## src/rtl/signed_accumulator_if.sv

```systemverilog
// Term-stream and result handshake bundle for signed_accumulator.
interface signed_accumulator_if #(
    parameter int unsigned W     = 8,
    parameter int unsigned ACC_W = 20
);
    logic                    start;
    logic                    in_valid;
    logic signed [W-1:0]     in_data;
    logic                    in_ready;
    logic                    out_valid;
    logic                    out_ready;
    logic signed [ACC_W-1:0] out_data;
    logic                    busy;

    modport master (
        output start, in_valid, in_data, out_ready,
        input  in_ready, out_valid, out_data, busy
    );

    modport slave (
        input  start, in_valid, in_data, out_ready,
        output in_ready, out_valid, out_data, busy
    );
endinterface

```

## src/rtl/signed_accumulator.sv

```systemverilog
// Sums DEPTH signed terms into one exact ACC_W-bit result, delivered over a
// valid/ready handshake. All outputs are registered.
module signed_accumulator #(
    parameter int unsigned W     = 8,
    parameter int unsigned DEPTH = 4096,
    parameter int unsigned ACC_W = W + $clog2(DEPTH)
) (
    input  logic                  clk,
    input  logic                  rst,
    signed_accumulator_if.slave   bus
);
    localparam int unsigned CNT_W = $clog2(DEPTH + 1);

    typedef enum logic [1:0] {
        IDLE = 2'd0,
        ACC  = 2'd1,
        DONE = 2'd2
    } state_t;

    state_t                  state;
    logic signed [ACC_W-1:0] acc;
    logic [CNT_W-1:0]        cnt;
    logic                    in_ready_q;
    logic                    out_valid_q;
    logic signed [ACC_W-1:0] out_data_q;
    logic                    busy_q;
    logic signed [ACC_W-1:0] sum_c;

    // Sign-extending width cast keeps the running sum exact.
    assign sum_c = acc + ACC_W'(bus.in_data);

    always_ff @(posedge clk or negedge rst) begin
        if (!rst) begin
            state       <= IDLE;
            acc         <= '0;
            cnt         <= '0;
            in_ready_q  <= 1'b0;
            out_valid_q <= 1'b0;
            out_data_q  <= '0;
            busy_q      <= 1'b0;
        end else begin
            case (state)
                IDLE: begin
                    if (bus.start) begin
                        acc        <= '0;
                        cnt        <= '0;
                        state      <= ACC;
                        in_ready_q <= 1'b1;
                        busy_q     <= 1'b1;
                    end
                end
                ACC: begin
                    if (bus.in_valid) begin
                        acc <= sum_c;
                        cnt <= cnt + CNT_W'(1);
                        // Final term: publish the sum including it.
                        if (cnt == CNT_W'(DEPTH - 1)) begin
                            state       <= DONE;
                            in_ready_q  <= 1'b0;
                            out_valid_q <= 1'b1;
                            out_data_q  <= sum_c;
                        end
                    end
                end
                DONE: begin
                    if (bus.out_ready) begin
                        state       <= IDLE;
                        out_valid_q <= 1'b0;
                        busy_q      <= 1'b0;
                    end
                end
                default: begin
                    state       <= IDLE;
                    in_ready_q  <= 1'b0;
                    out_valid_q <= 1'b0;
                    busy_q      <= 1'b0;
                end
            endcase
        end
    end

    assign bus.in_ready  = in_ready_q;
    assign bus.out_valid = out_valid_q;
    assign bus.out_data  = out_data_q;
    assign bus.busy      = busy_q;
endmodule

```

## src/flat_wrapper.sv

```systemverilog
// flat-port wrapper written by rule: the top's interface ports become plain ports
module signed_accumulator_flat 
#(
    parameter int unsigned W     = 8,
    parameter int unsigned DEPTH = 4096,
    parameter int unsigned ACC_W = W + $clog2(DEPTH)
)
  (clk, rst, bus_start, bus_in_valid, bus_in_data, bus_out_ready, bus_in_ready, bus_out_valid, bus_out_data, bus_busy);
  signed_accumulator_if #(.W(W), .ACC_W(ACC_W)) bus_i ();
  input  logic clk;
  input  logic rst;
  input wire logic [$bits(bus_i.start)-1:0] bus_start;
  input wire logic [$bits(bus_i.in_valid)-1:0] bus_in_valid;
  input wire logic [$bits(bus_i.in_data)-1:0] bus_in_data;
  input wire logic [$bits(bus_i.out_ready)-1:0] bus_out_ready;
  output wire logic [$bits(bus_i.in_ready)-1:0] bus_in_ready;
  output wire logic [$bits(bus_i.out_valid)-1:0] bus_out_valid;
  output wire logic [$bits(bus_i.out_data)-1:0] bus_out_data;
  output wire logic [$bits(bus_i.busy)-1:0] bus_busy;
  assign bus_i.start = bus_start;
  assign bus_i.in_valid = bus_in_valid;
  assign bus_i.in_data = bus_in_data;
  assign bus_i.out_ready = bus_out_ready;
  assign bus_in_ready = bus_i.in_ready;
  assign bus_out_valid = bus_i.out_valid;
  assign bus_out_data = bus_i.out_data;
  assign bus_busy = bus_i.busy;
  signed_accumulator #(.W(W), .DEPTH(DEPTH), .ACC_W(ACC_W)) u_core (.clk(clk), .rst(rst), .bus(bus_i));
endmodule
```

## config.mk

```make
export PLATFORM = ihp-sg13g2
export DESIGN_NAME = signed_accumulator_flat
export DESIGN_NICKNAME = d
export VERILOG_FILES = /design/src/rtl/signed_accumulator_if.sv /design/src/rtl/signed_accumulator.sv /design/src/flat_wrapper.sv
export SDC_FILE = /design/constraint.sdc
export NUM_CORES = 1
export LEC_CHECK = 0
export BUFFER_PORTS_ARGS = -buffer_cell sg13g2_buf_2
export CORE_MARGIN = 30
export CORE_UTILIZATION = 35
export DETAILED_ROUTE_END_ITERATION = 16
export PLACE_DENSITY = 0.63
export SLEW_MARGIN = 15
export SYNTH_ARGS = -nofsm -noshare
export SYNTH_HDL_FRONTEND = slang
export SYNTH_SLANG_ARGS = --single-unit
```

## constraint.sdc

```tcl
create_clock -name clk -period 2 [get_ports clk]
set_input_delay 0.1 -clock clk [delete_from_list [all_inputs] [get_ports clk]]
set_output_delay 0.1 -clock clk [all_outputs]
set_load 0.05 [all_outputs]
```

Word level (Yosys, flattened, before mapping)
Cells that the tools add are included.
{"block": "word_totals", "out_inout_bits": 23, "regBits": 58, "elab_cells": 47}
{"block": "classes", "n_eq_ne": 7, "bitwise_logic": 3, "add_sub_neg": 2, "n_reduce_logical": 8, "muxes": 20}
{"operator": "$mux W20", "count": 2}
{"operator": "$pmux W20 S2", "count": 1}
{"operator": "$mux W13", "count": 2}
{"operator": "$pmux W13 S2", "count": 1}
{"operator": "$add A20 B8 Y20", "count": 1}
{"operator": "$add A13 B1 Y13 const B", "count": 1}
{"operator": "$eq A13 B12 Y1 const B", "count": 1}
{"operator": "$reduce_and A4 Y1", "count": 3}
{"operator": "$pmux W1 S3", "count": 3}
{"operator": "$reduce_and A3 Y1", "count": 3}
{"operator": "$mux W2", "count": 4}
{"operator": "$mux W1", "count": 6}
{"operator": "$ne A2 B2 Y1 const B", "count": 3}
{"operator": "$pmux W2 S3", "count": 1}
{"operator": "$not A1 Y1", "count": 3}
{"operator": "$eq A2 B1 Y1 const B", "count": 1}
{"operator": "$eq A2 B2 Y1 const B", "count": 1}
{"operator": "$logic_not A2 Y1", "count": 1}
{"operator": "$ne A2 B1 Y1 const B", "count": 1}
{"operator": "$reduce_bool A2 Y1", "count": 1}

Longest topological paths before layout
Gate-level depths: netlist of the first run.
{"block": "logic_depth", "depth_word": 4, "depth_mapped": 11, "depth_no_buf": 8}

Worst setup path after synthesis of the first run
OpenSTA, ideal clock, no wires.
{"block": "synth_path", "path_type": "register to register", "startpoint": "register u_core.cnt[0]", "endpoint": "register u_core.out_data_q[17], in the netlist u_core.bus.out_data[17]", "required_time_ns": 1.872, "t_arrival_ns": 1.343, "synth_period_minus_slack_ns": 1.471, "path_stages_with_launch": 11, "path_slack_ns": 0.529, "cell_sequence": "dfrbpq_1 > nand4_1 > nor2_2 > and2_2 > buf_8 > nand3_1 > buf_4 > nor4_2 > nand2_2 > buf_8 > o21ai_1"}
{"block": "synth_between", "elab_chain_cells": 2}
{"element": "start: declaration", "line_no": "signed_accumulator.sv:22", "rtl": "logic [CNT_W-1:0] cnt;"}
{"element": "start signal: assignment", "line_no": "signed_accumulator.sv:55", "rtl": "cnt <= cnt + CNT_W'(1);"}
{"element": "$eq A13 B12 Y1", "line_no": "signed_accumulator.sv:57", "rtl": "if (cnt == CNT_W'(DEPTH - 1)) begin"}
{"element": "$reduce_and A3 Y1 (no line)"}
{"element": "end signal: assignment", "line_no": "signed_accumulator.sv:61", "rtl": "out_data_q <= sum_c;"}
{"element": "end: declaration", "line_no": "signed_accumulator.sv:25", "rtl": "logic signed [ACC_W-1:0] out_data_q;"}
No other way between the ends.
A chain may end at the register's enable or synchronous reset.

Worst setup path in the final report of the first run
{"block": "layout_path", "startpoint": "register u_core.cnt[0]", "endpoint": "register u_core.out_data_q[11], in the netlist u_core.bus.out_data[11]"}
Same word-level chain as after synthesis.

==> impl_metrics.py, run 1 <==
metrics = {
    "outcome": {
        "status": "complete, but fails checks",
        "failed_checks": "fanout limit",
    },
    "setup_path": {
        "crit_type": "flip-flop to flip-flop",
        "crit_required_ns": 2.20,
        "cp-start-kind": "flip-flop",
        "crit_arrival_ns": 2.00,
        "worst-path-max-fanout": 8,
        "end_kind": "flip-flop",
    },
    "global_routing": {
        "antenna_found_initial": 0,
        "grt.overflow.total": 0,
        "grt_pass1_wl_um": 20560,
        "grt_max_degree": 17,
        "grt_usage": 0.04576,
        "grt_pass1_vias": 3203,
    },
    "clocking": {
        "clock_latency_ns": 0.33,
        "path_clk_slew_ns": 0.03,
        "cts_max_path_buffers": 2,
        "numCtsBuffers": 17,
        "cts_tree": "built",
        "htree_levels": 4,
        "cts_root_buf": "buf_4",
        "clock-sinks": 58,
        "post_cts_resize_count": 0,
    },
    "sta": {
        "setup_viol": 0,
        "setup_slack_ns": 0.1994,
        "period_share": 0.9003,
        "fmax_ghz": 0.5554,
        "slew_viol_final": 0,
        "period_needed_ns": 1.801,
        "worst_pin_slew_ns": 0.4185,
        "clock_skew_ns": 0.005934,
        "max_slew_margin": 0.8331,
        "tns_ns": 0,
        "hold_violations": 0,
        "rsz0062_at_grt": "false",
        "holdWs_ns": 0.05578,
        "fanout_violations": 1,
    },
    "die": {
        "die_x_um": 197.1,
        "dieArea_um2": 38830,
        "core_area_um2": 18620,
        "io_pins": 36,
        "start_util": 0.3532,
        "die_h_um": 197.1,
        "rows": 36,
        "taps": 0,
    },
    "pwr": {
        "powerDensity_nw_per_um2": 567.3,
        "p_seq_frac": 0.500,
        "swShare": 0.2800,
        "p_clk_frac": 0.234,
        "p_leak_uw": 0.7389,
        "intPower_uw": 2967,
        "comb_power_share": 0.266,
        "vdd_drop_max_mv": 7.383,
        "p_sw_uw": 1154,
    },
    "synth": {
        "synth_comb_area_leader": "simple AND/OR/NAND/NOR gates",
        "synth_seq_cells": 58,
        "synth_simple_gate_area_frac": 0.2381,
        "synthXorXnorAreaFrac": 0.07064,
        "synth_compound_area_frac": 0.1763,
        "syn_inst": 441,
        "syn_area_per_cell_um2": 14.91,
        "syn-num-nets": 454,
        "ys.flop_type": "dfrbpq_1",
        "synth_area_um2": 6575,
        "synth_cell_types": 35,
        "ys.warnings.count": 1,
        "muxShareOfSynthArea": 0.01932,
        "seq_area_frac_synth": 0.4321,
    },
    "route": {
        "wl_um": 12960,
        "drcViolationCount": 0,
        "viasPerCell": 6.407,
        "wire_per_inst_um": 26.12,
        "drt_first_iter_violations": 134,
        "num_vias": 3178,
        "ant_nets": 0,
        "dr.pass1.iters": 4,
    },
    "cells_and_area": {
        "nFillCells": 1203,
        "mostFrequentLayoutCells": "o21ai_1 (61), nand2_1 (58), dfrbpq_1 (58)",
        "stdcell_count": 496,
        "diodes": 0,
        "fin_nets": 505,
        "drive_above_1_share": 0.1270,
        "area_delta_synth_final_pct": 10.51,
        "final_common_cell": "o21ai_1",
    },
    "placed_design": {
        "post-dp-hpwl_um": 10200,
        "port_buffers": 35,
        "place_congestion": 0.4811,
        "dpl_worst_slack_ns": 0.1927,
        "dp.cells": 470,
    },
    "job": {
        "maxCapViolCount": 0,
    },
    "hold_path": {
        "min_path_type": "input port to flip-flop",
    },
}
-- critical path, stage by stage (launching register included) --
cell	delay [ns]
dfrbpq_1	0.23
nand4_1	0.26
nor2_2	0.13
and2_2	0.16
nand3_1	0.21
nor4_2	0.21
nand2_2	0.15
buf_1	0.19
o21ai_1	0.13
-- repair_timing --
action,in CTS,in global routing
setup buffers,0,0
hold buffers,3,0
endpoints found under the hold margin,3,0
-- cells in the mapped netlist, drive strengths merged (7+ instances only) --
master  count  area share
nor3       18       0.025
and2       19       0.026
nand3      11       0.015
mux2        7       0.019
or2         8       0.011
buf        41       0.055
nand2      59       0.066
nor4        8       0.017
o21ai      61       0.084
a21o       24       0.046
inv        10      0.0083
xor2       18       0.040
nor2       35       0.040
xnor2      14       0.031
dfrbpq     58        0.43
a21oi      18       0.026
-- kinds of logic (layout without fill, tap and decap cells) --
kind of cell	after synthesis	after routing
compound gates	113	113
xor+xnor	32	32
buf+inv	51	106
flops	58	58
mux	7	7
simple gates	180	180
-- area by class of cell --
type / instances / area [µm²] / share of cell area
clock inverters: 6 / 32.66 / 0.004494
clock buffers: 17 / 391.9 / 0.05393
flip-flops and latches: 58 / 2841 / 0.3910
multi-input cells: 332 / 3317 / 0.4564
repair buffers: 73 / 629.6 / 0.08664
inverters: 10 / 54.43 / 0.007491
-- layer usage --
layer   wire length [µm]  part of all wire  track usage  vias to the layer above
Metal1                 -                 -            -                     1652
Metal2              6875              0.53       0.1151                     1447
Metal3              5621              0.43      0.07167                       79
Metal4               460             0.036     0.001136                        0
Metal5                 0                 0            0                        -
-- registers in the layout, indices dropped and copies added, names as in the netlist --
| name | cells |
|---|---|
| u_core.bus.in_ready | 1 |
| u_core.acc | 20 |
| u_core.cnt | 13 |
| u_core.state | 2 |
| u_core.bus.busy | 1 |
| u_core.bus.out_valid | 1 |
| u_core.bus.out_data | 20 |
-- path summary, 6_finish.rpt --
kind                       depth (start not counted)  slack (ns)                                   to                          startpoint
max                                                8        0.20  u_core.bus.out_data[11]$_DFFE_PN0P_           u_core.cnt[0]$_DFFE_PN0P_
min                                                4        0.06          u_core.bus.busy$_DFFE_PN0P_                           bus_start
max reg2reg                                        8        0.20  u_core.bus.out_data[11]$_DFFE_PN0P_           u_core.cnt[0]$_DFFE_PN0P_
min reg2reg                                        2        0.28   u_core.bus.out_data[1]$_DFFE_PN0P_  u_core.bus.out_data[1]$_DFFE_PN0P_
max in group asynchronous                          5        0.94           u_core.cnt[11]$_DFFE_PN0P_                                 rst
min in group asynchronous                          2        0.32           u_core.acc[18]$_DFFE_PN0P_                                 rst
-- power by group through the flow --
| stage | registers [µW] | clock network [µW] | logic, µW |
|---|---|---|---|
| detailed placement | 2070 | 0 | 1080 |
| global placement | 2060 | 0 | 1060 |
| global route | 2080 | 1040 | 1210 |
| floorplan | 1930 | 0 | 991 |
| finish | 2060 | 966 | 1100 |
| CTS | 2060 | 991 | 1090 |
-- stage by stage --
stage               utilization  total power (µW)  instance area [µm²]
global placement         0.3649              3119                 6793
floorplan                     -              2926                 6575
CTS                      0.3904              4136                 7267
global route             0.3904              4333                 7267
finish                   0.3904              4122                 7267
detailed placement       0.3649              3149                 6793
No activity file was read; power rests on OpenSTA's default activity.
==> run 2, diff against run 1 <==
==> constraint.sdc (replaced) <==
create_clock -name clk -period 2.2 [get_ports clk]
set_input_delay 0.11 -clock clk [delete_from_list [all_inputs] [get_ports clk]]
set_output_delay 0.11 -clock clk [all_outputs]
set_load 0.05 [all_outputs]
==> run 2 against run 1 <==
  * The flow still finishes with violations (fanout limit)
  * Critical path depth rose by 2
  * Wire length decreased by 1.7%
  * Final area shrank 0.40%
  * Final cell count decreased by 0.60%
  * Combinational power down 11%
  * Non-clock buffer count decreased by 3
  * Global-route usage about the same
  * Setup slack improved by 0.21 ns
  * Power fell by 9.5%
  * Sequential share of layout area increased by 0.16 points
  * Largest power group unchanged
==> impl_metrics.py, run 2 (synthesis results as in run 1) <==
metrics = {
    "global_routing": {
        "grt_usage": 0.04569,
        "grt_pass1_wl_um": 20460,
        "grt_pass1_vias": 3132,
        "grt_max_degree": 17,
        "antenna_found_initial": 0,
        "grt.overflow.total": 0,
    },
    "setup_path": {
        "cp-start-kind": "input port",
        "path_cells": "dlygate4sd3_1 -> buf_2 -> and2_1 -> a221oi_1 -> nand2_1 -> a221oi_1 -> and3_1 -> a21oi_1 -> a21o_1 -> a21o_1",
        "rr_endpoint": "u_core.bus.out_data[16]$_DFFE_PN0P_",
        "worst-path-max-fanout": 6,
        "crit_type": "input port to flip-flop",
        "worstSetupStartpoint": "bus_in_data[0]",
        "rr_worst_depth": 8,
        "cp_slowest_cell": "a221oi_1",
        "cp-endpoint": "u_core.acc[15]$_DFFE_PN0P_",
        "r2r-start": "u_core.cnt[0]$_DFFE_PN0P_",
        "end_kind": "flip-flop",
        "crit_arrival_ns": 2.00,
        "crit_required_ns": 2.41,
        "cp_slowest_stage_delay_ns": 0.41,
        "r2r_slack_ns": 0.42,
    },
    "cells_and_area": {
        "final_util": 0.3888,
        "area_delta_synth_final_pct": 10.07,
        "diodes": 0,
        "fin_nets": 502,
        "mostFrequentLayoutCells": "o21ai_1 (61), nand2_1 (58), dfrbpq_1 (58)",
        "final_common_cell": "o21ai_1",
        "seq_area_um2": 2841,
        "stdcell_count": 493,
        "nFillCells": 1196,
        "multiInputGateArea_um2": 3317,
        "drive_above_1_share": 0.1258,
    },
    "route": {
        "wl_metal4_um": 292,
        "route.metal3.wl_um": 5524,
        "wl_um": 12730,
        "viasPerCell": 6.329,
        "dr.pass1.iters": 4,
        "drt_first_iter_violations": 138,
        "drcViolationCount": 0,
        "dr.max_layer_used": "Metal4",
        "wire_per_inst_um": 25.82,
        "ant_nets": 0,
        "wl_metal2_um": 6913,
        "num_vias": 3120,
    },
    "clocking": {
        "cts_setup_buffers": 0,
        "cts_max_path_buffers": 2,
        "path_clk_slew_ns": 0.03,
        "htree_levels": 4,
        "cts_tree": "built",
        "clock_latency_ns": 0.33,
        "numCtsBuffers": 17,
        "cts_root_buf": "buf_4",
        "clock-sinks": 58,
    },
    "pwr": {
        "p_clk_frac": 0.236,
        "p_seq_frac": 0.501,
        "p_sw_uw": 1036,
        "comb_power_share": 0.262,
        "p_leak_uw": 0.7435,
        "powerDensity_nw_per_um2": 515.3,
        "vdd_drop_max_mv": 6.218,
        "swShare": 0.2777,
        "intPower_uw": 2693,
    },
    "placed_design": {
        "place_congestion": 0.4808,
        "post-dp-hpwl_um": 9978,
        "dp.cells": 467,
        "port_buffers": 35,
    },
    "sta": {
        "slew_viol_final": 0,
        "fmax_ghz": 0.5600,
        "tns_ns": 0,
        "period_needed_ns": 1.786,
        "worst_pin_slew_ns": 0.4726,
        "fanout_violations": 1,
        "holdWs_ns": 0.06515,
        "rsz0062_at_grt": "false",
        "period_share": 0.8117,
        "hold_violations": 0,
        "setup_viol": 0,
        "clock_skew_ns": 0.005679,
        "max_slew_margin": 0.8115,
    },
    "die": {
        "dieArea_um2": 38830,
        "core_area_um2": 18620,
        "rows": 36,
        "io_pins": 36,
        "taps": 0,
        "start_util": 0.3532,
        "die_x_um": 197.1,
        "die_h_um": 197.1,
    },
    "outcome": {
        "status": "complete, but fails checks",
        "failed_checks": "fanout limit",
    },
    "job": {
        "maxCapViolCount": 0,
    },
    "hold_path": {
        "min_path_type": "input port to flip-flop",
    },
}
[run 2: repair_timing]
| item | CTS | global route |
|---|---|---|
| hold buffers | 2 | 1 |
| endpoints found under the hold margin | 2 | 1 |
| resized for setup | 0 | 0 |
[run 2: how the worst min path moves through the flow]
stage | to | startpoint | slack, ns | cells past startpoint
after detailed placement | u_core.bus.out_data[1]$_DFFE_PN0P_ | u_core.bus.out_data[1]$_DFFE_PN0P_ | 0.28 | 2
after CTS | u_core.acc[18]$_DFFE_PN0P_ | rst | 0.01 | 1
after global placement | u_core.bus.out_data[13]$_DFFE_PN0P_ | u_core.bus.out_data[13]$_DFFE_PN0P_ | 0.27 | 2
final | u_core.bus.busy$_DFFE_PN0P_ | bus_start | 0.07 | 4
after global routing | u_core.bus.busy$_DFFE_PN0P_ | bus_start | 0.03 | 4
after floorplan | u_core.acc[0]$_DFFE_PN0P_ | rst | 0.21 | 0
[run 2: layout make-up]
class                   instances  area share
flip-flops and latches         58      0.3926
clock buffers                  17     0.05415
repair buffers                 70     0.08298
multi-input cells             332      0.4583
clock inverters                 6    0.004512
inverters                      10    0.007521
[run 2: power groups by stage]
stage,clock network [µW],registers (µW),logic (µW)
finish,881,1870,978
global route,954,1890,1090
CTS,903,1870,978
detailed placement,0,1890,968
global placement,0,1870,951
floorplan,0,1760,901
[run 2: critical path, delay by kind of cell]
family | cells | cell delay [ns]
AOI/OAI and AO/OA | 5 | 0.99
buffers and inverters | 2 | 0.46
and+or+nand+nor | 3 | 0.44
[run 2: metal layers]
metal,GRT usage,vias to the layer above
Metal5,0,-
Metal4,0.0005680,0
Metal3,0.07105,52
Metal2,0.1161,1426
Metal1,-,1642
[run 2: per-stage QoR]
stage	total power, µW	cell area [µm²]	worst slack [ns]
after floorplan	2660	6575	0.7292
after global placement	2825	6764	0.4806
after detailed placement	2853	6764	0.4120
after CTS	3751	7221	0.3978
after global routing	3935	7238	0.1838
final	3729	7238	0.4144
==> run 3, diff against run 2 <==
==> constraint.sdc (replaced) <==
create_clock -name clk -period 1.7 [get_ports clk]
set_input_delay 0.085 -clock clk [delete_from_list [all_inputs] [get_ports clk]]
set_output_delay 0.085 -clock clk [all_outputs]
set_load 0.05 [all_outputs]
==> run 3 against run 2 <==
  * Sequential power is 29% higher
  * Via count is 4.9% higher
  * First-iteration DRC count grew 19%
  * The run still ends with fanout limit unresolved
  * Critical path depth shrank 1
  * Critical endpoint is now u_core.acc[13]$_DFFE_PN0P_
  * Sequential share of layout area fell by 0.89 points
==> impl_metrics.py, run 3 (synthesis results as in run 1) <==
metrics = {
    "global_routing": {
        "grt_usage": 0.04753,
        "antenna_found_initial": 0,
        "grt_max_degree": 17,
        "grt_pass1_wl_um": 21280,
        "grt.overflow.total": 0,
        "grt_pass1_vias": 3376,
    },
    "sta": {
        "slew_viol_final": 0,
        "holdWs_ns": 0.04013,
        "clock_skew_ns": 0.006042,
        "tns_ns": 0,
        "period_share": 0.9365,
        "setup_viol": 0,
        "worst_pin_slew_ns": 0.2937,
        "setup_slack_ns": 0.1080,
        "period_needed_ns": 1.592,
        "fmax_ghz": 0.6281,
        "rsz0062_at_grt": "false",
        "max_slew_margin": 0.8829,
        "hold_violations": 0,
        "fanout_violations": 1,
    },
    "route": {
        "wl_um": 13330,
        "route.metal3.wl_um": 5709,
        "viasPerCell": 6.403,
        "num_vias": 3272,
        "ant_nets": 0,
        "wire_per_inst_um": 26.09,
        "drt_first_iter_violations": 164,
        "dr.pass1.iters": 4,
        "drcViolationCount": 0,
        "wl_metal2_um": 7108,
        "wl_metal4_um": 511,
    },
    "setup_path": {
        "r2r-start": "u_core.acc[0]$_DFFE_PN0P_",
        "crit_type": "flip-flop to flip-flop",
        "cp-start-kind": "flip-flop",
        "worstSetupStartpoint": "u_core.acc[0]$_DFFE_PN0P_",
        "rr_worst_depth": 9,
        "crit_required_ns": 1.90,
        "cp-endpoint": "u_core.acc[13]$_DFFE_PN0P_",
        "crit_arrival_ns": 1.79,
        "r2r_slack_ns": 0.11,
        "cp_slowest_cell": "a221oi_1",
        "end_kind": "flip-flop",
        "path_cells": "and2_1 -> a221oi_1 -> nand2_1 -> a221oi_1 -> buf_1 -> mux2_1 -> o21ai_1 -> nand2_1 -> o21ai_1",
        "worst-path-max-fanout": 5,
        "cp_slowest_stage_delay_ns": 0.24,
        "rr_endpoint": "u_core.acc[13]$_DFFE_PN0P_",
    },
    "placed_design": {
        "dp.cells": 484,
        "post-dp-hpwl_um": 10560,
        "place_congestion": 0.4928,
        "port_buffers": 35,
        "dpl_worst_slack_ns": 0.05870,
    },
    "die": {
        "rows": 36,
        "core_area_um2": 18620,
        "io_pins": 36,
        "die_x_um": 197.1,
        "dieArea_um2": 38830,
        "taps": 0,
        "die_h_um": 197.1,
        "start_util": 0.3532,
    },
    "clocking": {
        "numCtsBuffers": 17,
        "cts_max_path_buffers": 2,
        "clock_latency_ns": 0.33,
        "cts_tree": "built",
        "htree_levels": 4,
        "path_clk_slew_ns": 0.03,
        "clock-sinks": 58,
        "cts_root_buf": "buf_4",
    },
    "outcome": {
        "status": "complete, but fails checks",
        "failed_checks": "fanout limit",
    },
    "pwr": {
        "powerDensity_nw_per_um2": 659.0,
        "p_leak_uw": 0.7372,
        "vdd_drop_max_mv": 27.52,
    },
    "cells_and_area": {
        "nFillCells": 1185,
        "drive_above_1_share": 0.1370,
        "diodes": 0,
        "area_delta_synth_final_pct": 12.64,
        "final_common_cell": "o21ai_1",
        "mostFrequentLayoutCells": "o21ai_1 (61), nand2_1 (58), dfrbpq_1 (58)",
        "fin_nets": 520,
        "stdcell_count": 511,
        "final_util": 0.3979,
    },
    "hold_path": {
        "min_path_type": "input port to flip-flop",
    },
    "job": {
        "maxCapViolCount": 0,
    },
}
[run 3: changes by cell type in the layout (fill, tap and decap cells not counted)]
cell and change:
buf_8 +1, buf_2 +5, a21oi_1 -1, a21oi_2 +1, buf_1 +11, buf_4 +1
[run 3: repair_timing]
item                                    in CTS  in global routing
endpoints found under the setup margin       0                 16
hold buffers                                 3                  0
resized for setup                            0                  1
hold endpoints to repair                     8                  0
setup buffers                                0                  1
[run 3: stage by stage]
step | total power [µW] | instance area (µm²)
final | 4881 | 7406
after global routing | 5134 | 7406
after CTS | 4895 | 7392
after detailed placement | 3735 | 6918
after global placement | 3707 | 6918
after floorplan | 3442 | 6575
[run 3: how the worst min path moves through the flow]
stage | slack [ns] | from | to | cells past startpoint
2_1_floorplan | 0.18 | rst | u_core.acc[0]$_DFFE_PN0P_ | 0
3_3_place_gp | 0.27 | u_core.bus.out_data[6]$_DFFE_PN0P_ | u_core.bus.out_data[6]$_DFFE_PN0P_ | 2
3_5_place_dp | 0.28 | u_core.bus.out_data[6]$_DFFE_PN0P_ | u_core.bus.out_data[6]$_DFFE_PN0P_ | 2
4_1_cts | 0.02 | bus_start | u_core.bus.busy$_DFFE_PN0P_ | 4
5_1_grt | 0.03 | bus_start | u_core.bus.busy$_DFFE_PN0P_ | 4
6_report | 0.04 | bus_start | u_core.bus.busy$_DFFE_PN0P_ | 4
[run 3: layout make-up]
type	count	area, µm²	share of cell area
Clock buffer	17	391.9	0.05292
Timing Repair Buffer	88	763.9	0.1031
Inverter	10	54.43	0.007349
Multi-Input combinational cell	332	3322	0.4486
Clock inverter	6	32.66	0.004410
Sequential cell	58	2841	0.3836
[run 3: per-layer routing]
metal / global-route usage / vias up / share of wire
Metal5: 0 / - / 0
Metal4: 0.0009088 / 0 / 0.038
Metal3: 0.07424 / 104 / 0.43
Metal2: 0.1201 / 1488 / 0.53
Metal1: - / 1680 / -
[run 3: power breakdown]
| group | switching, µW | total [µW] | internal [µW] |
|---|---|---|---|
| registers | 209 | 2410 | 2200 |
| clock network | 425 | 1140 | 718 |
| logic | 732 | 1330 | 594 |
[run 3: worst max-delay path: cells and delay by family (launching register included)]
family	cells	cell delay (ns)
AO/OA/AOI/OAI	4	0.62
AND/OR/NAND/NOR	3	0.29
flip-flops	1	0.22
multiplexers	1	0.20
buffers and inverters	1	0.14
